This design was run with a modified .lib file in place of the original IHP SG13G2 PDK's. Gate delays, capacitances and power were changed (see the excerpt below), so these are not the results of the original IHP SG13G2. The PDK's .lef, .gds and wire RC files are unchanged.

$ cat config.mk
export PLATFORM = ihp-sg13g2
export DESIGN_NAME = hazard_unit
export DESIGN_NICKNAME = d
export VERILOG_FILES = /design/src/rtl/hazard_unit_pkg.sv /design/src/rtl/hazard_unit_fwd_sel.sv /design/src/rtl/hazard_unit.sv
export SDC_FILE = /design/constraint.sdc
export NUM_CORES = 1
export LEC_CHECK = 0
export BUFFER_PORTS_ARGS = -buffer_cell sg13g2_buf_2
export CAP_MARGIN = 15
export CORE_AREA = 25 25 88 91
export CTS_CLUSTER_SIZE = 4
export DETAILED_ROUTE_END_ITERATION = 16
export DIE_AREA = 0 0 113 116
export GPL_ROUTABILITY_DRIVEN = 1
export LIB_FILES = /design/modified/sg13g2_stdcell_typ_1p20V_25C.lib
export PLACE_DENSITY = 0.61
export SYNTH_ARGS = -nofsm -noshare
export SYNTH_HDL_FRONTEND = slang
export SYNTH_HIERARCHICAL = 1
export SYNTH_SLANG_ARGS = --single-unit
$ cat constraint.sdc
create_clock -name clk -period 1.2 [get_ports clk]
set_input_delay 0.24 -clock clk [delete_from_list [all_inputs] [get_ports clk]]
set_output_delay 0.24 -clock clk [all_outputs]
set_load 0.005 [all_outputs]
$ cat src/rtl/hazard_unit_pkg.sv
// Shared encodings for the hazard unit: forward selects,
// multiply FSM states and the PC register index.
package hazard_unit_pkg;

  localparam logic [1:0] FWD_RF = 2'b00;
  localparam logic [1:0] FWD_W  = 2'b01;
  localparam logic [1:0] FWD_M  = 2'b10;
  localparam logic [1:0] FWD_M2 = 2'b11;

  localparam logic [3:0] PC_REG = 4'd15;

  typedef enum logic {
    RUN = 1'b0,
    MUL = 1'b1
  } state_t;

endpackage

$ cat src/rtl/hazard_unit_fwd_sel.sv
// Per-operand forward select; the youngest matching writer wins.
// The PC register is never forwarded.
import hazard_unit_pkg::*;

module fwd_sel (
  input  logic [3:0] ra,
  input  logic [3:0] wa3M,
  input  logic [3:0] wa3W,
  input  logic [3:0] wa4M,
  input  logic       regWriteM,
  input  logic       regWriteW,
  input  logic       regWrite2M,
  output logic [1:0] fwd
);

  always_comb begin
    fwd = FWD_RF;
    if (ra != PC_REG) begin
      if (regWrite2M && wa4M == ra)
        fwd = FWD_M2;
      else if (regWriteM && wa3M == ra)
        fwd = FWD_M;
      else if (regWriteW && wa3W == ra)
        fwd = FWD_W;
    end
  end

endmodule

$ cat src/rtl/hazard_unit.sv
// Stall/flush/forward control with a long-multiply hold FSM.
// HAZARD_FORWARD_EN enables forwarding; otherwise RAW hazards stall.
import hazard_unit_pkg::*;

module hazard_unit #(
  parameter int MUL_LAT = 4
) (
  input  logic       clk,
  input  logic       reset,
  input  logic [3:0] RA1D,
  input  logic [3:0] RA2D,
  input  logic [3:0] RA1E,
  input  logic [3:0] RA2E,
  input  logic [3:0] WA3E,
  input  logic [3:0] WA3M,
  input  logic [3:0] WA3W,
  input  logic [3:0] WA4M,
  input  logic       RegWriteE,
  input  logic       RegWriteM,
  input  logic       RegWriteW,
  input  logic       RegWrite2M,
  input  logic       MemToRegE,
  input  logic       MulStartE,
  input  logic       BranchTakenE,
  input  logic       PCSrcD,
  input  logic       PCSrcE,
  input  logic       PCSrcM,
  input  logic       PCSrcW,
  output logic [1:0] ForwardAE,
  output logic [1:0] ForwardBE,
  output logic       StallF,
  output logic       StallD,
  output logic       StallE,
  output logic       FlushD,
  output logic       FlushE,
  output logic       FlushM,
  output logic       MulBusy
);

  localparam logic [2:0] CNT_LOAD = 3'(MUL_LAT - 2);

  state_t     state;
  state_t     stateNext;
  logic [2:0] cnt;
  logic [2:0] cntNext;
  logic [1:0] fwdA;
  logic [1:0] fwdB;
  logic       dataStall;
  logic       pcWrPend;
  logic       stallF;
  logic       stallD;
  logic       stallE;
  logic       flushD;
  logic       flushE;
  logic       flushM;

  fwd_sel uFwdA (
    .ra         (RA1E),
    .wa3M       (WA3M),
    .wa3W       (WA3W),
    .wa4M       (WA4M),
    .regWriteM  (RegWriteM),
    .regWriteW  (RegWriteW),
    .regWrite2M (RegWrite2M),
    .fwd        (fwdA)
  );

  fwd_sel uFwdB (
    .ra         (RA2E),
    .wa3M       (WA3M),
    .wa3W       (WA3W),
    .wa4M       (WA4M),
    .regWriteM  (RegWriteM),
    .regWriteW  (RegWriteW),
    .regWrite2M (RegWrite2M),
    .fwd        (fwdB)
  );

`ifdef HAZARD_FORWARD_EN
  assign dataStall = MemToRegE & RegWriteE &
                     (WA3E == RA1D | WA3E == RA2D);

  assign ForwardAE = reset ? fwdA : FWD_RF;
  assign ForwardBE = reset ? fwdB : FWD_RF;
`else
  logic rawA;
  logic rawB;
  logic unusedNoFwd;

  // W-stage producers are covered by regfile write-through.
  assign rawA = (RA1D != PC_REG) &
                ((RegWriteE & WA3E == RA1D) |
                 (RegWriteM & WA3M == RA1D) |
                 (RegWrite2M & WA4M == RA1D));
  assign rawB = (RA2D != PC_REG) &
                ((RegWriteE & WA3E == RA2D) |
                 (RegWriteM & WA3M == RA2D) |
                 (RegWrite2M & WA4M == RA2D));
  assign dataStall = rawA | rawB;

  assign ForwardAE = FWD_RF;
  assign ForwardBE = FWD_RF;
  assign unusedNoFwd = ^{fwdA, fwdB, MemToRegE};
`endif

  assign pcWrPend = PCSrcD | PCSrcE | PCSrcM;

  always_ff @(posedge clk or negedge reset) begin
    if (!reset) begin
      state <= RUN;
      cnt   <= '0;
    end else begin
      state <= stateNext;
      cnt   <= cntNext;
    end
  end

  always_comb begin
    stateNext = state;
    cntNext   = cnt;
    stallF    = 1'b0;
    stallD    = 1'b0;
    stallE    = 1'b0;
    flushD    = 1'b0;
    flushE    = 1'b0;
    flushM    = 1'b0;
    unique case (state)
      RUN: begin
        stallF = dataStall | pcWrPend;
        stallD = dataStall;
        flushD = pcWrPend | PCSrcW | BranchTakenE;
        flushE = dataStall | BranchTakenE;
        if (MulStartE && !BranchTakenE) begin
          stateNext = MUL;
          cntNext   = CNT_LOAD;
        end
      end
      MUL: begin
        stallF = 1'b1;
        stallD = 1'b1;
        stallE = 1'b1;
        flushM = 1'b1;
        if (cnt == 3'd0)
          stateNext = RUN;
        else
          cntNext = cnt - 3'd1;
      end
      default: ;
    endcase
  end

  assign StallF  = reset & stallF;
  assign StallD  = reset & stallD;
  assign StallE  = reset & stallE;
  assign FlushD  = reset & flushD;
  assign FlushE  = reset & flushE;
  assign FlushM  = reset & flushM;
  assign MulBusy = reset & (state == MUL);

endmodule

$ cat ihp-sg13g2_excerpts/config.mk
# Some lines of ihp-sg13g2/config.mk
# A value set with ?= is a default, which the design's own settings replace.
export DONT_USE_CELLS += \
sg13g2_lgcp_1 \
sg13g2_sighold \
sg13g2_slgcp_1 \
sg13g2_dfrbp_2
export MIN_ROUTING_LAYER    ?= Metal2
export MAX_ROUTING_LAYER    ?= Metal5
$ cat ihp-sg13g2_excerpts/tech.lef
# Some lines of ihp-sg13g2/lef/sg13g2_tech.lef
LAYER Metal1
  TYPE ROUTING ;
  DIRECTION HORIZONTAL ;
  PITCH 0.42 ;
  WIDTH 0.16 ;
END Metal1
LAYER Metal2
  TYPE ROUTING ;
  DIRECTION VERTICAL ;
  PITCH 0.48 ;
  WIDTH 0.20 ;
END Metal2
LAYER Metal3
  TYPE ROUTING ;
  DIRECTION HORIZONTAL ;
  PITCH 0.42 ;
  WIDTH 0.20 ;
END Metal3
LAYER Metal4
  TYPE ROUTING ;
  DIRECTION VERTICAL ;
  PITCH 0.48 ;
  WIDTH 0.20 ;
END Metal4
LAYER Metal5
  TYPE ROUTING ;
  DIRECTION HORIZONTAL ;
  PITCH 0.42 ;
  WIDTH 0.20 ;
END Metal5
# Some lines of ihp-sg13g2/lef/sg13g2_stdcell.lef
SITE CoreSite
  CLASS CORE ;
  SIZE 0.48 BY 3.78 ;
END CoreSite
$ cat ihp-sg13g2_excerpts/setRC.tcl
# Some lines of ihp-sg13g2/setRC.tcl
# Resistance in kohm and capacitance in pF, per um of wire. Final timing uses extracted values instead.
set_layer_rc -layer Metal2 -resistance 2.53519E-03 -capacitance 1.69121E-04
set_layer_rc -layer Metal3 -resistance 1.54329E-03 -capacitance 1.82832E-04
set_layer_rc -layer Metal4 -resistance 6.31424E-04 -capacitance 1.66454E-04
set_layer_rc -layer Metal5 -resistance 6.84051E-04 -capacitance 8.57431E-05
set_wire_rc -signal -resistance 2.07259E-03 -capacitance 1.73072E-04
set_wire_rc -clock -resistance 2.48603E-03 -capacitance 1.44812E-04
$ cat ihp-sg13g2_excerpts/modified/cells.lib
/* modified .lib: these are not the original PDK's values */
/* Excerpt of the modified library that the flow read. It holds, for a selection of cell families,
   the type with the most total area after synthesis (run 1). It also covers part of the worst setup
   path after layout (run 1). Delay tables are given for some arcs of that path, cut to the rows and
   columns near its slews and loads. Further tables are examples, with their first few index points
   only. Other cells, attributes and tables are omitted. */
/* /design/modified/sg13g2_stdcell_typ_1p20V_25C.lib (modified) */
library (sg13g2_stdcell_typ_1p20V_25C) {
  delay_model : table_lookup;
  capacitive_load_unit (1,pf);
  leakage_power_unit : "1pW";
  time_unit : "1ns";
  voltage_unit : "1V";
  input_threshold_pct_fall : 50;
  input_threshold_pct_rise : 50;
  nom_voltage : 1.2;
  output_threshold_pct_fall : 50;
  output_threshold_pct_rise : 50;
  slew_lower_threshold_pct_fall : 20;
  slew_lower_threshold_pct_rise : 20;
  slew_upper_threshold_pct_fall : 80;
  slew_upper_threshold_pct_rise : 80;
  power_lut_template (POWER_7x7ds1) {
    variable_1 : input_transition_time;
    variable_2 : total_output_net_capacitance;
  }
  lu_table_template (TIMING_DELAY_7x7ds1) {
    variable_1 : input_net_transition;
    variable_2 : total_output_net_capacitance;
  }
  power_lut_template (passive_POWER_7x1ds1) {
    variable_1 : input_transition_time;
  }
  cell (sg13g2_a21oi_1) {
    area : 9.072;
    cell_leakage_power : 178.584;
    pin (Y) {
      direction : "output";
      function : "!((A1*A2)+B1)";
      internal_power () {
        related_pin : "B1";
        rise_power (POWER_7x7ds1) {
          index_1 ("0.0186, 0.0966");
          index_2 ("0.001, 0.0234");
          values ( \
            "0.0029985, 0.00359676", \
            "0.00291902, 0.00326401" \
          );
        }
      }
    }
    pin (A1) {
      direction : "input";
      capacitance : 0.00458116;
    }
    pin (A2) {
      direction : "input";
      capacitance : 0.00463522;
    }
    pin (B1) {
      direction : "input";
      capacitance : 0.004375;
    }
  }
  cell (sg13g2_a21oi_2) {
    area : 14.5152;
    pin (Y) {
      direction : "output";
      function : "!((A1*A2)+B1)";
      timing () {
        related_pin : "A2";
        timing_sense : negative_unate;
        timing_type : combinational;
        cell_rise (TIMING_DELAY_7x7ds1) {
          index_1 ("0.0186, 0.0966");
          index_2 ("0.001, 0.0468, 0.078");
          values ( \
            "0.0504854, 0.183866, 0.273292", \
            "0.0777631, 0.216667, 0.30622" \
          );
        }
      }
    }
    pin (A1) {
      direction : "input";
      capacitance : 0.00883582;
    }
    pin (A2) {
      direction : "input";
      capacitance : 0.00924203;
    }
    pin (B1) {
      direction : "input";
      capacitance : 0.00857297;
    }
  }
  cell (sg13g2_and4_1) {
    area : 14.5152;
    cell_leakage_power : 165.581;
    pin (X) {
      direction : "output";
      function : "(A*B*C*D)";
    }
    pin (A) {
      direction : "input";
      capacitance : 0.00270154;
    }
    pin (B) {
      direction : "input";
      capacitance : 0.0028452;
    }
    pin (C) {
      direction : "input";
      capacitance : 0.00283996;
    }
    pin (D) {
      direction : "input";
      capacitance : 0.00284903;
    }
  }
  cell (sg13g2_and4_2) {
    area : 16.3296;
    pin (X) {
      direction : "output";
      function : "(A*B*C*D)";
      timing () {
        related_pin : "D";
        timing_sense : positive_unate;
        timing_type : combinational;
        cell_fall (TIMING_DELAY_7x7ds1) {
          index_1 ("0.0186, 0.0966, 0.174");
          index_2 ("0.001, 0.0468");
          values ( \
            "0.0703699, 0.125107", \
            "0.103998, 0.159099", \
            "0.12931, 0.185706" \
          );
        }
      }
    }
    pin (A) {
      direction : "input";
      capacitance : 0.00270598;
    }
    pin (B) {
      direction : "input";
      capacitance : 0.00284154;
    }
    pin (C) {
      direction : "input";
      capacitance : 0.00283904;
    }
    pin (D) {
      direction : "input";
      capacitance : 0.00284669;
    }
  }
  cell (sg13g2_buf_1) {
    area : 7.2576;
    cell_leakage_power : 97.079;
    pin (X) {
      direction : "output";
      function : "A";
    }
    pin (A) {
      direction : "input";
      capacitance : 0.00269343;
    }
  }
  cell (sg13g2_buf_2) {
    area : 9.072;
    pin (X) {
      direction : "output";
      function : "A";
      timing () {
        related_pin : "A";
        timing_sense : positive_unate;
        timing_type : combinational;
        cell_rise (TIMING_DELAY_7x7ds1) {
          index_1 ("0.0186, 0.0966");
          index_2 ("0.001, 0.0468");
          values ( \
            "0.0487794, 0.109796", \
            "0.0813523, 0.143309" \
          );
        }
      }
    }
    pin (A) {
      direction : "input";
      capacitance : 0.00311692;
    }
  }
  cell (sg13g2_dfrbpq_1) {
    area : 48.9888;
    cell_leakage_power : 495.201;
    pin (Q) {
      direction : "output";
      function : "IQ";
      timing () {
        related_pin : "CLK";
        timing_sense : non_unate;
        timing_type : rising_edge;
        cell_rise (TIMING_DELAY_7x7ds1) {
          index_1 ("0.0186, 0.0966, 0.174");
          index_2 ("0.001, 0.0234");
          values ( \
            "0.148496, 0.210478", \
            "0.184189, 0.246717", \
            "0.208574, 0.270987" \
          );
        }
      }
    }
    pin (CLK) {
      direction : "input";
      capacitance : 0.00279738;
      internal_power () {
        rise_power (passive_POWER_7x1ds1) {
          index_1 ("0.0186, 0.0966");
          values ( \
            "0.00994212, 0.00959445" \
          );
        }
      }
    }
    pin (D) {
      direction : "input";
      capacitance : 0.00143382;
    }
    pin (RESET_B) {
      direction : "input";
      capacitance : 0.00513753;
    }
    ff (IQ,IQN) {
      clear : "RESET_B'";
      clocked_on : "CLK";
      next_state : "D";
    }
  }
  cell (sg13g2_inv_1) {
    area : 5.4432;
    cell_leakage_power : 86.9444;
    pin (Y) {
      direction : "output";
      function : "!(A)";
      timing () {
        related_pin : "A";
        timing_sense : negative_unate;
        timing_type : combinational;
        cell_rise (TIMING_DELAY_7x7ds1) {
          index_1 ("0.0186, 0.0966");
          index_2 ("0.001, 0.0234");
          values ( \
            "0.0224155, 0.0925376", \
            "0.0434184, 0.138843" \
          );
        }
      }
    }
    pin (A) {
      direction : "input";
      capacitance : 0.00338359;
    }
  }
  cell (sg13g2_nand2_1) {
    area : 7.2576;
    cell_leakage_power : 90.1826;
    pin (Y) {
      direction : "output";
      function : "!(A*B)";
    }
    pin (A) {
      direction : "input";
      capacitance : 0.0041846;
    }
    pin (B) {
      direction : "input";
      capacitance : 0.00431827;
    }
  }
  cell (sg13g2_nand4_1) {
    area : 10.8864;
    pin (Y) {
      direction : "output";
      function : "!(A*B*C*D)";
      timing () {
        related_pin : "A";
        timing_sense : negative_unate;
        timing_type : combinational;
        cell_fall (TIMING_DELAY_7x7ds1) {
          index_1 ("0.0186, 0.0966");
          index_2 ("0.001, 0.0234");
          values ( \
            "0.0497137, 0.205503", \
            "0.0724569, 0.234466" \
          );
        }
      }
    }
    pin (A) {
      direction : "input";
      capacitance : 0.00416299;
    }
    pin (B) {
      direction : "input";
      capacitance : 0.00436499;
    }
    pin (C) {
      direction : "input";
      capacitance : 0.00439215;
    }
    pin (D) {
      direction : "input";
      capacitance : 0.00434904;
    }
  }
  cell (sg13g2_nor3_1) {
    area : 9.072;
    cell_leakage_power : 153.085;
    pin (Y) {
      direction : "output";
      function : "!(A+B+C)";
      timing () {
        related_pin : "A";
        timing_sense : negative_unate;
        timing_type : combinational;
        cell_rise (TIMING_DELAY_7x7ds1) {
          index_1 ("0.0186, 0.0966, 0.174");
          index_2 ("0.001, 0.0234");
          values ( \
            "0.0744636, 0.267334", \
            "0.0992698, 0.293894", \
            "0.114335, 0.314943" \
          );
        }
      }
    }
    pin (A) {
      direction : "input";
      capacitance : 0.00448636;
    }
    pin (B) {
      direction : "input";
      capacitance : 0.00450317;
    }
    pin (C) {
      direction : "input";
      capacitance : 0.00431915;
    }
  }
  cell (sg13g2_o21ai_1) {
    area : 9.072;
    cell_leakage_power : 155.767;
    pin (Y) {
      direction : "output";
      function : "!((A1+A2)*B1)";
      timing () {
        related_pin : "A1";
        timing_sense : negative_unate;
        timing_type : combinational;
        cell_rise (TIMING_DELAY_7x7ds1) {
          index_1 ("0.0186, 0.0966");
          index_2 ("0.001, 0.0234");
          values ( \
            "0.0755309, 0.252699", \
            "0.107744, 0.289316" \
          );
        }
      }
    }
    pin (A1) {
      direction : "input";
      capacitance : 0.00515847;
    }
    pin (A2) {
      direction : "input";
      capacitance : 0.00511112;
    }
    pin (B1) {
      direction : "input";
      capacitance : 0.00491073;
    }
  }
  cell (sg13g2_or2_1) {
    area : 9.072;
    cell_leakage_power : 163.151;
    pin (X) {
      direction : "output";
      function : "(A+B)";
      timing () {
        related_pin : "A";
        timing_sense : positive_unate;
        timing_type : combinational;
        cell_rise (TIMING_DELAY_7x7ds1) {
          index_1 ("0.0186, 0.0966");
          index_2 ("0.001, 0.0234, 0.039");
          values ( \
            "0.0631307, 0.137022, 0.185667", \
            "0.104754, 0.179231, 0.227936" \
          );
        }
      }
    }
    pin (A) {
      direction : "input";
      capacitance : 0.00311063;
    }
    pin (B) {
      direction : "input";
      capacitance : 0.00289437;
    }
  }
  cell (sg13g2_tielo) {
    area : 7.2576;
    cell_leakage_power : 47.4354;
    pin (L_LO) {
      direction : "output";
      function : "0";
    }
  }
  cell (sg13g2_xnor2_1) {
    area : 14.5152;
    cell_leakage_power : 309.68;
    pin (Y) {
      direction : "output";
      function : "!(A^B)";
      timing () {
        related_pin : "B";
        timing_sense : non_unate;
        timing_type : combinational;
        cell_rise (TIMING_DELAY_7x7ds1) {
          index_1 ("0.0186, 0.0966");
          index_2 ("0.001, 0.0234");
          values ( \
            "0.0325266, 0.124345", \
            "0.052053, 0.149194" \
          );
        }
      }
      internal_power () {
        related_pin : "B";
        rise_power (POWER_7x7ds1) {
          index_1 ("0.0186, 0.0966");
          index_2 ("0.001, 0.0234, 0.039");
          values ( \
            "0.00668191, 0.00665414, 0.00650255", \
            "0.00639867, 0.0065311, 0.00649892" \
          );
        }
      }
    }
    pin (A) {
      direction : "input";
      capacitance : 0.00764563;
    }
    pin (B) {
      direction : "input";
      capacitance : 0.0069201;
    }
  }
}
Results with the modified .lib:
# After elaboration in Yosys (flattened, before gate mapping)
# Cells that the tools add are included.
dict set report totals {
  regBits 4
  input_bits 45
  output_inout_bits 11
  elab_cells 54
}
dict set report classes {
  add_sub_neg 1
  n_eq_ne 10
  muxes 11
  bitwise 26
  reduce_logical 4
}
# operator n
set ops {}
lappend ops {{4-bit equality test} 6}
lappend ops {{1-bit bitwise AND} 14}
lappend ops {{1-bit bitwise OR} 11}
lappend ops {{4-bit != test, second input constant} 2}
lappend ops {{3-bit two-way mux} 2}
lappend ops {{1-bit case mux with 2 select lines} 3}
lappend ops {{3-bit case mux with 2 select lines} 1}
lappend ops {{1-bit two-way mux} 5}
lappend ops {{2-bit != test, second input constant} 2}
lappend ops {{3-bit zero test} 1}
lappend ops {{3-bit by 1-bit subtractor with 3-bit output, second input constant} 1}
lappend ops {{2-bit AND reduction} 1}
lappend ops {{1-bit logical AND} 1}
lappend ops {{1-bit zero test} 1}
lappend ops {{1-bit inverter} 1}

# Depth between registers and ports, before layout
# Gate-level depths: netlist (run 1).
dict set report depth {
  depth_word 9
  depth_mapped 6
  ltp_nobuf 5
}

# Worst setup path after synthesis (run 1)
# Ideal clock, no wire load.
dict set report synth_timing {
  kind {input -> output}
  from {input RA1D[1]}
  to {output FlushE}
  arrival_time_ns 0.782
  required_ns 0.960
  setup_slack_ns 0.178
  path_stages 6
  n_path_buf 1
  path_cell_list {buf_8 -> and3_1 -> o21ai_1 -> a22oi_1 -> and4_2 -> a21oi_1}
}
dict set report synth_between {
  elab_chain_cells 9
}
# item line
set synth_rtl {}
lappend synth_rtl {{from (decl)} hazard_unit.sv:10} ;# input logic [3:0] RA1D,
lappend synth_rtl {{4-bit equality test (on tied branches)} {hazard_unit.sv:92, hazard_unit.sv:93}}
lappend synth_rtl {{1-bit bitwise AND (on tied branches)} {hazard_unit.sv:92, hazard_unit.sv:93}}
lappend synth_rtl {{1-bit bitwise OR} hazard_unit.sv:92} ;# ((RegWriteE & WA3E == RA1D) |
lappend synth_rtl {{1-bit bitwise OR} hazard_unit.sv:93} ;# (RegWriteM & WA3M == RA1D) |
lappend synth_rtl {{1-bit bitwise AND (*)} hazard_unit.sv:91} ;# assign rawA = (RA1D != PC_REG) &
lappend synth_rtl {{1-bit bitwise OR (*)} hazard_unit.sv:99} ;# assign dataStall = rawA | rawB;
lappend synth_rtl {{1-bit bitwise OR (*)} hazard_unit.sv:132} ;# flushE = dataStall | BranchTakenE;
lappend synth_rtl {{1-bit two-way mux (*)} hazard_unit.sv:127} ;# unique case (state)
lappend synth_rtl {{1-bit bitwise AND (*)} hazard_unit.sv:156} ;# assign FlushE = reset & flushE;
lappend synth_rtl {{to (decl)} hazard_unit.sv:35} ;# output logic FlushE,
# Every way passes the cells marked *; elsewhere a longest branch is shown, timed or not.

# Final worst setup path (run 1)
dict set report layout_timing {
  from {input RA1D[1]}
  to {output StallD}
}
dict set report layout_between {
  elab_chain_cells 8
}
# item line
set layout_rtl {}
lappend layout_rtl {{4-bit equality test (on tied branches)} {hazard_unit.sv:92, hazard_unit.sv:93}}
lappend layout_rtl {{1-bit bitwise AND (on tied branches)} {hazard_unit.sv:92, hazard_unit.sv:93}}
lappend layout_rtl {{1-bit bitwise OR} hazard_unit.sv:92}
lappend layout_rtl {{1-bit bitwise OR} hazard_unit.sv:93}
lappend layout_rtl {{1-bit bitwise AND (*)} hazard_unit.sv:91}
lappend layout_rtl {{1-bit bitwise OR (*)} hazard_unit.sv:99}
lappend layout_rtl {{1-bit case mux with 2 select lines (*)} hazard_unit.sv:127}
lappend layout_rtl {{1-bit bitwise AND (*)} hazard_unit.sv:153} ;# assign StallD = reset & stallD;
lappend layout_rtl {{to (decl)} hazard_unit.sv:32} ;# output logic StallD,
# Marks and branches as above.

# The excerpt's cells in the synthesized netlist (run 1)
# cell_type n total_area_um2
set synth_cell_usage {}
lappend synth_cell_usage {xnor2_1 18 261.3}
lappend synth_cell_usage {dfrbpq_1 4 196.0}
lappend synth_cell_usage {a21oi_1 9 81.6}
lappend synth_cell_usage {o21ai_1 7 63.5}
lappend synth_cell_usage {or2_1 6 54.4}
lappend synth_cell_usage {and4_1 3 43.5}
lappend synth_cell_usage {buf_1 6 43.5}
lappend synth_cell_usage {nand2_1 6 43.5}
lappend synth_cell_usage {and4_2 2 32.7}
lappend synth_cell_usage {inv_1 5 27.2}
lappend synth_cell_usage {nand4_1 2 21.8}
lappend synth_cell_usage {nor3_1 2 18.1}
lappend synth_cell_usage {tielo 1 7.3}
lappend synth_cell_usage {{types not in the excerpt (8)} 17 186.8}
lappend synth_cell_usage {{all cells} 88 1081.3}

# Slew, load and delay along the final worst setup path (run 1)
# Extracted parasitics: loads include the wires, and delays are computed at the effective capacitance, not at the whole load.
dict set report layout_launch {
  kind {input -> output}
  port_arrival_ns 0.2400
}
# cell_type pins edge_in_out input_wire_delay_ns input_transition_ns load_pF arc_delay_ns
set layout_path_arcs {}
lappend layout_path_arcs {buf_8 {A -> X} {fall -> fall} 0.0002 0.0003 0.0515 0.0624}
lappend layout_path_arcs {buf_8 {A -> X} {fall -> fall} 0.0005 0.0287 0.0081 0.0612}
lappend layout_path_arcs {xnor2_1 {B -> Y} {fall -> rise} 0.0000 0.0166 0.0093 0.0661}
lappend layout_path_arcs {nand4_1 {A -> Y} {rise -> fall} 0.0001 0.0715 0.0071 0.1086}
lappend layout_path_arcs {a21o_1 {B1 -> X} {fall -> fall} 0.0001 0.1009 0.0079 0.1424}
lappend layout_path_arcs {and4_2 {D -> X} {fall -> fall} 0.0001 0.0408 0.0320 0.1167}
lappend layout_path_arcs {a21oi_2 {A2 -> Y} {fall -> rise} 0.0004 0.0532 0.0060 0.0774}
lappend layout_path_arcs {buf_2 {A -> X} {rise -> rise} 0.0001 0.0608 0.0085 0.0764}
dict set report layout_capture {
  arrival_time_ns 0.9527
  required_ns 0.9600
  setup_slack_ns 0.0073
}

Results with the modified .lib:
==> results.tsv, run 1 <==
stage	metric	value	unit
yosys	synthesized flop and latch total	4	
setup_path	CP cell instances	buf_8 -> buf_8 -> xnor2_1 -> nand4_1 -> a21o_1 -> and4_2 -> a21oi_2 -> buf_2	
route	Routed Antenna Nets	0	
grt	largest net degree at the start of global routing	8	
power_and_ir_drop	clock share of power	11.4	%
setup_path	Max stage delay on crit path	140	ps
setup_path	crit-path max FO	5	
place	pre-CTS setup slack	-60.7	ps
floorplanning	chip height	116	microns
clocking	clk sinks	4	
power_and_ir_drop	Sw Ratio	38.4	%
yosys	Syn Std Cell Area	1080	sq um
route	vias per cell	5.11	
timing	Final min period	1190	ps
floorplanning	Ports	56	
route	Via Count	705	
timing	Worst-Margin Slew	228	ps
flow_run	max_cap viols	0	
outcome	outcome	finished clean	
finish	Fillers	267	
power_and_ir_drop	Comb pwr share	49.8	%
yosys	Seq/Total Area, Yosys	18.1	%
power_and_ir_drop	pwr/cell area	413	nW/um^2
clocking	CTS buffer count	3	
timing	final hold violation count	0	
setup_path	Critical Path End Type	primary output	
timing	Setup WS post-layout	7.29	ps
timing	fin. max-slew vios	0	
setup_path	CP Class	in -> out	
finish	share of cells above drive strength 1	37.7	%
yosys	Cell variety after synth	21	
floorplanning	die area	13100	sq um
timing	max-fanout violation count	0	
floorplanning	Initial Utilization	27.0	%
setup_path	most frequent CP cell	buf_8	
yosys	synthesized instance count	88	
timing	clock skew	2.43	ps
setup_path	Data arrival, critical path	950	ps
power_and_ir_drop	internal power	0.000439	W
setup_path	Critical-path top delay cell	a21o_1	
setup_path	WP data required	960	ps
place	DP HPWL	3100	microns
power_and_ir_drop	VDD IR-drop max	0.00104	V
power_and_ir_drop	sequential power share	38.8	%
clocking	Worst-Skew Late Latency	120	ps
yosys	xor and xnor fraction of the mapped netlist area	24.2	%
route	drc violations	0	
grt	Total GRT Usage	3.80	%
floorplanning	tap cell count	0	
timing	final setup vio count	0	
route	initial DRC count	30	
floorplanning	standard-cell rows	17	
hold_path	worst hold path type	reg -> reg	
yosys	Syn. warnings	3	
grt	vias in the first global route	760	
clocking	H-tree depth	1	
timing	slew margin rel.	90.9	%
timing	hold_ws	301	ps
clocking	Clock Path Buffers	2	
timing	final period utilization	99.4	%
timing	FMAX	838	MHz
yosys	simple-gate area share of the yosys netlist	30.5	%
yosys	largest family of logic cells by synthesized area	simple AND/OR/NAND/NOR gates	
clocking	# hold bufs at CTS	0	
setup_path	CP bufs+invs	3	
grt	GRT overflow	0	
grt	first-pass GRT wire length	5290	microns
route	drt total wl	3630	microns
finish	Antenna Cells	0	
timing	RSZ-0062 raised after global routing	yes	
setup_path	family with the most delay on the worst path	simple AND/OR/NAND/NOR gates	
yosys	mux contribution to synthesized area	0	%
power_and_ir_drop	Sw Pwr	0.000274	W
route	DR WL/cell	26.3	microns
yosys	compound-cell area share of the yosys netlist	17.8	%
yosys	Mean Syn Cell Area	12.3	sq um
route	router iterations before antenna repair	4	
clocking	CTS clock-pin slew for the worst setup and hold paths	20	ps
place	RePlAce Congestion	0.549	
setup_path	nature of the critical path startpoint	input pin	
place	IO Port Bufs	37	
floorplanning	Core Box Area	4010	sq um
clocking	CTS tree	done	
power_and_ir_drop	Static Leak	133	nW
floorplanning	die width	113	microns
grt	initial antenna violation count	0	
finish	layout overhead on the synthesized area	59.7	%
finish	final net count	185	
clocking	CTS root buffer	buf_2	
## power groups by stage
| stage | Sequential (W) | Combinational, W | Clock (W) |
|---|---|---|---|
| 4_1_cts | 0.000277 | 0.000348 | 0.0000812 |
| 5_1_grt | 0.000287 | 0.000393 | 0.0000900 |
| 6_report | 0.000277 | 0.000356 | 0.0000811 |
| 3_5_place_dp | 0.000277 | 0.000318 | 0 |
| 3_3_place_gp | 0.000275 | 0.000305 | 0 |
| 2_1_floorplan | 0.000266 | 0.000186 | 0 |
## tightest hold or removal path: cells and delay by family, from the launching register on
family                 cells  cell delay [ps]
flip-flops                 1              190
buffers and inverters      1               50
AO/OA/AOI/OAI              1               30
## cell type report
type | instances | area (sq um) | area share (%)
timing repair buffer | 51 | 648 | 37.5
sequential | 4 | 196 | 11.3
multi-input combinational | 71 | 800 | 46.3
clock buffer | 3 | 27.2 | 1.58
tie | 4 | 29.0 | 1.68
inverter | 5 | 27.2 | 1.58
## cell usage in the layout (no fill, tap or decap)
cell,n
a21o_1,2
a21oi_1,6
a21oi_2,3
a22oi_1,2
and2_1,2
and3_1,3
and4_1,3
and4_2,2
buf_1,7
buf_16,1
buf_2,33
buf_4,3
buf_8,10
dfrbpq_1,4
inv_1,5
nand2_1,6
nand2b_1,1
nand3_1,4
nand4_1,2
nor2_1,2
nor3_1,2
o21ai_1,7
or2_1,6
tielo,4
xnor2_1,18
## logic make-up after synthesis
logic type             after synthesis
flip-flops                           4
other                                1
XOR/XNOR                            18
AO/OA/AOI/OAI                       20
buffers and inverters               12
AND/OR/NAND/NOR                     33
## repair_timing
| action | in CTS | in global routing |
|---|---|---|
| endpoints found under the setup margin | 3 | 3 |
| pin swaps | 12 | 9 |
| hold endpoints to repair | 0 | 0 |
| setup buffers | 1 | 1 |
| gates resized for setup | 15 | 3 |
## registers in the layout, summed over array words and instances, names as in the netlist
name	count
state	1
cnt	3
## final timing paths
check                             start  endpoint  slack, ps  depth (start not counted)
worst min register to register   cnt[2]    cnt[2]        300                          2
min in group asynchronous         reset    cnt[1]        320                          1
max in group asynchronous         reset    cnt[0]        860                          1
worst max register to register    state    cnt[1]        320                          4
worst max-delay path            RA1D[1]    StallD          7                          8
worst min-delay path             cnt[2]    cnt[2]        300                          2
## cell usage after synthesis
library cell,number,area (sq um)
a22oi_1,2,21.7
nor3_1,2,18.1
xnor2_1,18,261
nand2_1,6,43.5
or2_1,6,54.4
a21oi_1,9,81.6
nand4_1,2,21.8
buf_1,6,43.5
and3_1,3,38.1
buf_8,1,23.6
a21o_1,2,25.4
and4_2,2,32.7
dfrbpq_1,4,196
and2_1,2,18.1
inv_1,5,27.2
nand3_1,4,36.3
tielo,1,7.26
nand2b_1,1,9.07
nor2_1,2,14.5
and4_1,3,43.5
o21ai_1,7,63.5
## layer usage
metal	share of wire [%]	wire, microns	global-route usage [%]
Metal5	0	0	0
Metal4	1.7	61	0
Metal3	39	1400	5.43
Metal2	60	2160	10.2
## metrics by stage
stage	TNS (ps)	util, %	power (W)	instances	instance area (sq um)
floorplan	0	-	0.000452	91	1100
global placement	-21.4	37.6	0.000580	133	1510
detailed placement	-148	37.6	0.000596	133	1510
CTS	0	41.8	0.000706	137	1670
global route	-101	43.1	0.000770	138	1730
finish	0	43.1	0.000714	138	1730
Note: power is estimated with default switching activity, not from simulation.
==> run 2, diff against run 1 <==
MAX_ROUTING_LAYER = Metal4   (was not set)
Results with the modified .lib:
==> results.tsv, run 2 (same netlist as run 1, synthesis figures left out) <==
stage	metric	value	unit
outcome	outcome	finished clean	
grt	initial antenna violation count	0	
setup_path	Critical Path Source	RA1D[1]	
clocking	CTS clock-pin slew for the worst setup and hold paths	20	ps
setup_path	Data arrival, critical path	950	ps
timing	final period utilization	99.5	%
timing	slew margin rel.	90.9	%
finish	biggest regs	cnt x3, state x1	
floorplanning	tap cell count	0	
route	Via Count	718	
finish	final cell count without fillers	138	
setup_path	CP Class	in -> out	
timing	Worst-Margin Slew	229	ps
timing	Setup TNS Final	0	ps
clocking	H-tree depth	1	
setup_path	worst r2r src	state	
route	DR WL/cell	26.3	microns
floorplanning	Ports	56	
floorplanning	standard-cell rows	17	
clocking	clk sinks	4	
floorplanning	die area	13100	sq um
timing	final hold violation count	0	
setup_path	WP data required	960	ps
setup_path	Critical-path top delay cell	a21o_1	
grt	Total GRT Usage	5.25	%
grt	largest net degree at the start of global routing	8	
clocking	Clock Path Buffers	2	
grt	vias in the first global route	753	
finish	final net count	185	
setup_path	crit-path max FO	5	
route	router iterations before antenna repair	4	
finish	Fillers	267	
setup_path	CP cell instances	buf_8 -> buf_8 -> xnor2_1 -> nand4_1 -> a21o_1 -> and4_2 -> a21oi_2 -> buf_2	
finish	max reg flops	3	
floorplanning	Core Box Area	4010	sq um
place	RePlAce Congestion	0.682	
clocking	CTS root buffer	buf_2	
power_and_ir_drop	Static Leak	133	nW
timing	clock skew	2.57	ps
flow_run	max_cap viols	0	
clocking	CTS buffer count	3	
setup_path	Max stage delay on crit path	150	ps
timing	RSZ-0062 raised after global routing	yes	
route	drt total wl	3630	microns
route	Routed Antenna Nets	0	
grt	GRT overflow	0	
place	Placed Area	1510	sq um
setup_path	R2R depth	4	
finish	most frequent cells in the layout	33 x buf_2, 18 x xnor2_1, 10 x buf_8, 7 x o21ai_1, 7 x buf_1	
place	IO Port Bufs	37	
route	initial DRC count	30	
place	DP HPWL	3100	microns
finish	most common cell after layout, fill and taps aside	buf_2	
timing	hold_ws	296	ps
route	drc violations	0	
floorplanning	Initial Utilization	27.0	%
hold_path	HP Start	cnt[2]	
finish	layout overhead on the synthesized area	59.7	%
finish	final instance area	1730	sq um
grt	first-pass GRT wire length	5340	microns
setup_path	nature of the critical path startpoint	input pin	
setup_path	Critical Path End Type	primary output	
finish	share of cells above drive strength 1	37.7	%
hold_path	worst hold path type	reg -> reg	
floorplanning	die width	113	microns
place	placed cell count	133	
route	vias per cell	5.20	
clocking	Worst-Skew Late Latency	120	ps
setup_path	most frequent CP cell	buf_8	
timing	Final min period	1190	ps
timing	max-fanout violation count	0	
power_and_ir_drop	VDD IR-drop max	0.00104	V
timing	FMAX	838	MHz
clocking	CTS tree	done	
floorplanning	chip height	116	microns
finish	Antenna Cells	0	
finish	Finished Core Util	43.1	%
timing	fin. max-slew vios	0	
power_and_ir_drop	pwr/cell area	413	nW/um^2
finish	Largest Register	cnt	
hold_path	Hold Path Stages	2	
timing	final setup vio count	0	
==> run 2: metal layers <==
metal | part of all wire, % | up-vias | routed length, microns | GRT usage [%]
Metal5 | 0 | - | 0 | -
Metal4 | 0.55 | 0 | 20 | 0
Metal3 | 39 | 10 | 1430 | 5.40
Metal2 | 60 | 308 | 2180 | 10.3
Metal1 | - | 400 | - | -
==> run 2: where the power goes <==
| group | switching [W] | internal [W] |
|---|---|---|
| registers | 0.0000516 | 0.000225 |
| logic | 0.000187 | 0.000169 |
| clock network | 0.0000358 | 0.0000454 |
==> run 2: final timing paths <==
| kind | endpoint | slack [ps] |
|---|---|---|
| min in group asynchronous | cnt[1] | 310 |
| worst min register to register | cnt[2] | 300 |
| worst max register to register | cnt[1] | 320 |
| worst max-delay path | StallD | 6 |
| worst min-delay path | cnt[2] | 300 |
| max in group asynchronous | cnt[0] | 860 |
==> run 2: metrics by stage <==
step / power, W / setup slack (ps)
3_5_place_dp: 0.000596 / -60.7
4_1_cts: 0.000706 / 0.240
2_1_floorplan: 0.000452 / 178
6_report: 0.000714 / 6.19
5_1_grt: 0.000770 / -42.6
3_3_place_gp: 0.000580 / -10.8
==> run 2: area by class of cell <==
| cell class | count | area [sq um] | area share, % |
|---|---|---|---|
| Tie cell | 4 | 29.0 | 1.68 |
| Clock buffer | 3 | 27.2 | 1.58 |
| Timing Repair Buffer | 51 | 648 | 37.5 |
| Sequential cell | 4 | 196 | 11.3 |
| Multi-Input combinational cell | 71 | 800 | 46.3 |
| Inverter | 5 | 27.2 | 1.58 |
==> run 2: repair_timing <==
action                                  CTS  global route
hold buffers                              0             0
pin swaps                                12             9
gates resized for setup                  15             3
endpoints found under the setup margin    3             3
setup buffers                             1             1
==> run 2: worst max-delay path: cells and delay by family <==
family / cells / cell delay [ps]
xor gates and xnor gates: 1 / 60
buffers and inverters: 3 / 200
AOI/OAI and AO/OA: 2 / 230
and+or+nand+nor: 2 / 230
==> run 3, diff against run 2 <==
SETUP_SLACK_MARGIN = 0.4   (was not set)
SYNTH_HIERARCHICAL = not set   (was 1)
Results with the modified .lib:
==> results.tsv, run 3 <==
stage	metric	value	unit
setup_path	Critical Path End Type	primary output	
timing	slew margin rel.	94.4	%
setup_path	crit path capture	StallF	
yosys	leading area contributor after synthesis	xnor2_1	
setup_path	r2r setup slk	450	ps
grt	vias in the first global route	744	
floorplanning	standard-cell rows	17	
finish	final cell count without fillers	137	
route	drt total wl	3860	microns
place	placed cell count	130	
route	DR WL/cell	28.2	microns
power_and_ir_drop	Static Leak	130	nW
setup_path	WP data required	960	ps
setup_path	Max stage delay on crit path	200	ps
yosys	Syn. warnings	1	
finish	Antenna Cells	0	
route	vias per cell	5.63	
finish	most frequent cells in the layout	29 x buf_2, 18 x xnor2_1, 9 x buf_8, 7 x o21ai_1, 7 x buf_1	
route	router iterations before antenna repair	4	
setup_path	Data arrival, critical path	940	ps
timing	final setup vio count	0	
clocking	CTS clock-pin slew for the worst setup and hold paths	20	ps
route	Routed Antenna Nets	0	
finish	Fillers	247	
timing	FMAX	849	MHz
place	DP HPWL	3040	microns
floorplanning	die width	113	microns
hold_path	worst hold path type	in -> async	
timing	clock skew	0.190	ps
power_and_ir_drop	total power	0.000816	W
finish	biggest regs	cnt x3, state x1	
finish	final net count	184	
timing	final hold violation count	0	
route	drc violations	0	
clocking	# hold bufs at CTS	0	
flow_run	max_cap viols	0	
setup_path	CP cell instances	buf_8 -> buf_1 -> xnor2_1 -> and4_1 -> a22oi_1 -> and4_2 -> a21oi_2 -> buf_2	
yosys	Seq/Total Area, Yosys	18.1	%
floorplanning	Initial Utilization	27.0	%
setup_path	Critical Path Source	RA2D[1]	
setup_path	crit-path max FO	4	
yosys	synthesized instance count	88	
power_and_ir_drop	pwr/cell area	424	nW/um^2
setup_path	Critical-path top delay cell	and4_2	
finish	layout overhead on the synthesized area	78.0	%
floorplanning	chip height	116	microns
setup_path	nature of the critical path startpoint	input pin	
setup_path	worst r2r dst	cnt[0]	
timing	Final min period	1180	ps
setup_path	R2R depth	4	
clocking	H-tree depth	1	
setup_path	worst r2r src	cnt[1]	
route	Via Count	771	
timing	RSZ-0062 raised after global routing	yes	
yosys	share of the synthesized area in the top cell type	24.2	%
power_and_ir_drop	VDD IR-drop max	0.00199	V
floorplanning	die area	13100	sq um
grt	largest net degree at the start of global routing	7	
place	RePlAce Congestion	0.664	
floorplanning	tap cell count	0	
route	initial DRC count	45	
yosys	Cell variety after synth	21	
yosys	ranking of synthesized cells by area	xnor2_1 24%, dfrbpq_1 18%, a21oi_1 7.6%, o21ai_1 5.9%, or2_1 5.0%	
finish	Largest Register	cnt	
grt	Total GRT Usage	5.25	%
setup_path	CP Class	in -> out	
yosys	Commonest cells post-synth	18 x xnor2_1, 9 x a21oi_1, 7 x o21ai_1	
grt	GRT overflow	0	
clocking	Worst-Skew Late Latency	120	ps
yosys	Syn Std Cell Area	1080	sq um
yosys	predominant post-synthesis flop cell	dfrbpq_1	
yosys	Mean Syn Cell Area	12.3	sq um
timing	Worst-Margin Slew	140	ps
clocking	Clock Path Buffers	2	
clocking	clk sinks	4	
grt	initial antenna violation count	0	
timing	hold_ws	314	ps
place	IO Port Bufs	37	
timing	final period utilization	98.1	%
floorplanning	Ports	56	
yosys	count leader, synth	xnor2_1	
timing	fin. max-slew vios	0	
grt	first-pass GRT wire length	5310	microns
clocking	CTS tree	done	
timing	Setup TNS Final	0	ps
finish	most common cell after layout, fill and taps aside	buf_2	
clocking	CTS root buffer	buf_2	
floorplanning	Core Box Area	4010	sq um
yosys	synthesized flop and latch total	4	
outcome	outcome	finished clean	
finish	share of cells above drive strength 1	43.8	%
finish	max reg flops	3	
clocking	CTS buffer count	3	
finish	Finished Core Util	48.0	%
timing	max-fanout violation count	0	
run 3: timing repair:
| item | 4_1_cts | 5_1_grt |
|---|---|---|
| setup buffers | 1 | 3 |
| resized for setup | 31 | 11 |
| pin swaps | 13 | 5 |
| setup endpoints to repair | 8 | 9 |
run 3: worst max-delay path, delay by kind of cell:
kind | cells | cell delay, ps
compound gates | 2 | 150
xor+xnor | 1 | 70
buf+inv | 3 | 200
simple gates | 2 | 280
run 3: logic make-up (layout without fill, tap and decap cells):
kind of cell           count (synthesis)  after routing  share of synthesized area [%]
AO/OA/AOI/OAI                         20             20                           17.8
flip-flops                             4              4                           18.1
buffers and inverters                 12             58                           8.73
other                                  1              4                          0.671
XOR/XNOR                              18             18                           24.2
AND/OR/NAND/NOR                       33             33                           30.5
run 3: routing by layer:
metal   track usage (%)  up-vias  wire length [microns]
Metal1                -      397                      -
Metal5                -        -                      0
Metal2             10.1      347                   2170
Metal3             5.57       27                   1550
Metal4                0        0                    139
run 3: worst min-delay path by stage:
stage / to / slack, ps / startpoint
after detailed placement: cnt[2] / 300 / cnt[2]
after global placement: cnt[2] / 290 / cnt[2]
after CTS: cnt[2] / 300 / cnt[2]
after global routing: cnt[1] / 310 / reset
after floorplan: cnt[2] / 270 / cnt[2]
final: cnt[1] / 310 / reset
run 3: area by class of cell:
cell class / instances / area [sq um] / area share [%]
multi-input cells: 71 / 833 / 43.3
repair buffers: 50 / 800 / 41.6
flip-flops and latches: 4 / 198 / 10.3
inverters: 5 / 38.1 / 1.98
tie cells: 4 / 29.0 / 1.51
clock buffers: 3 / 27.2 / 1.41
run 3: through the flow:
step | cell area (sq um) | setup slack, ps
after floorplan | 1100 | 198
after global placement | 1470 | -12.0
after detailed placement | 1470 | -8.86
after CTS | 1770 | 35.7
after global routing | 1930 | -18.5
final | 1930 | 22.2
run 3: power breakdown:
group          internal, W  switching (W)
sequential        0.000228      0.0000481
clock            0.0000453      0.0000331
combinational     0.000230       0.000231
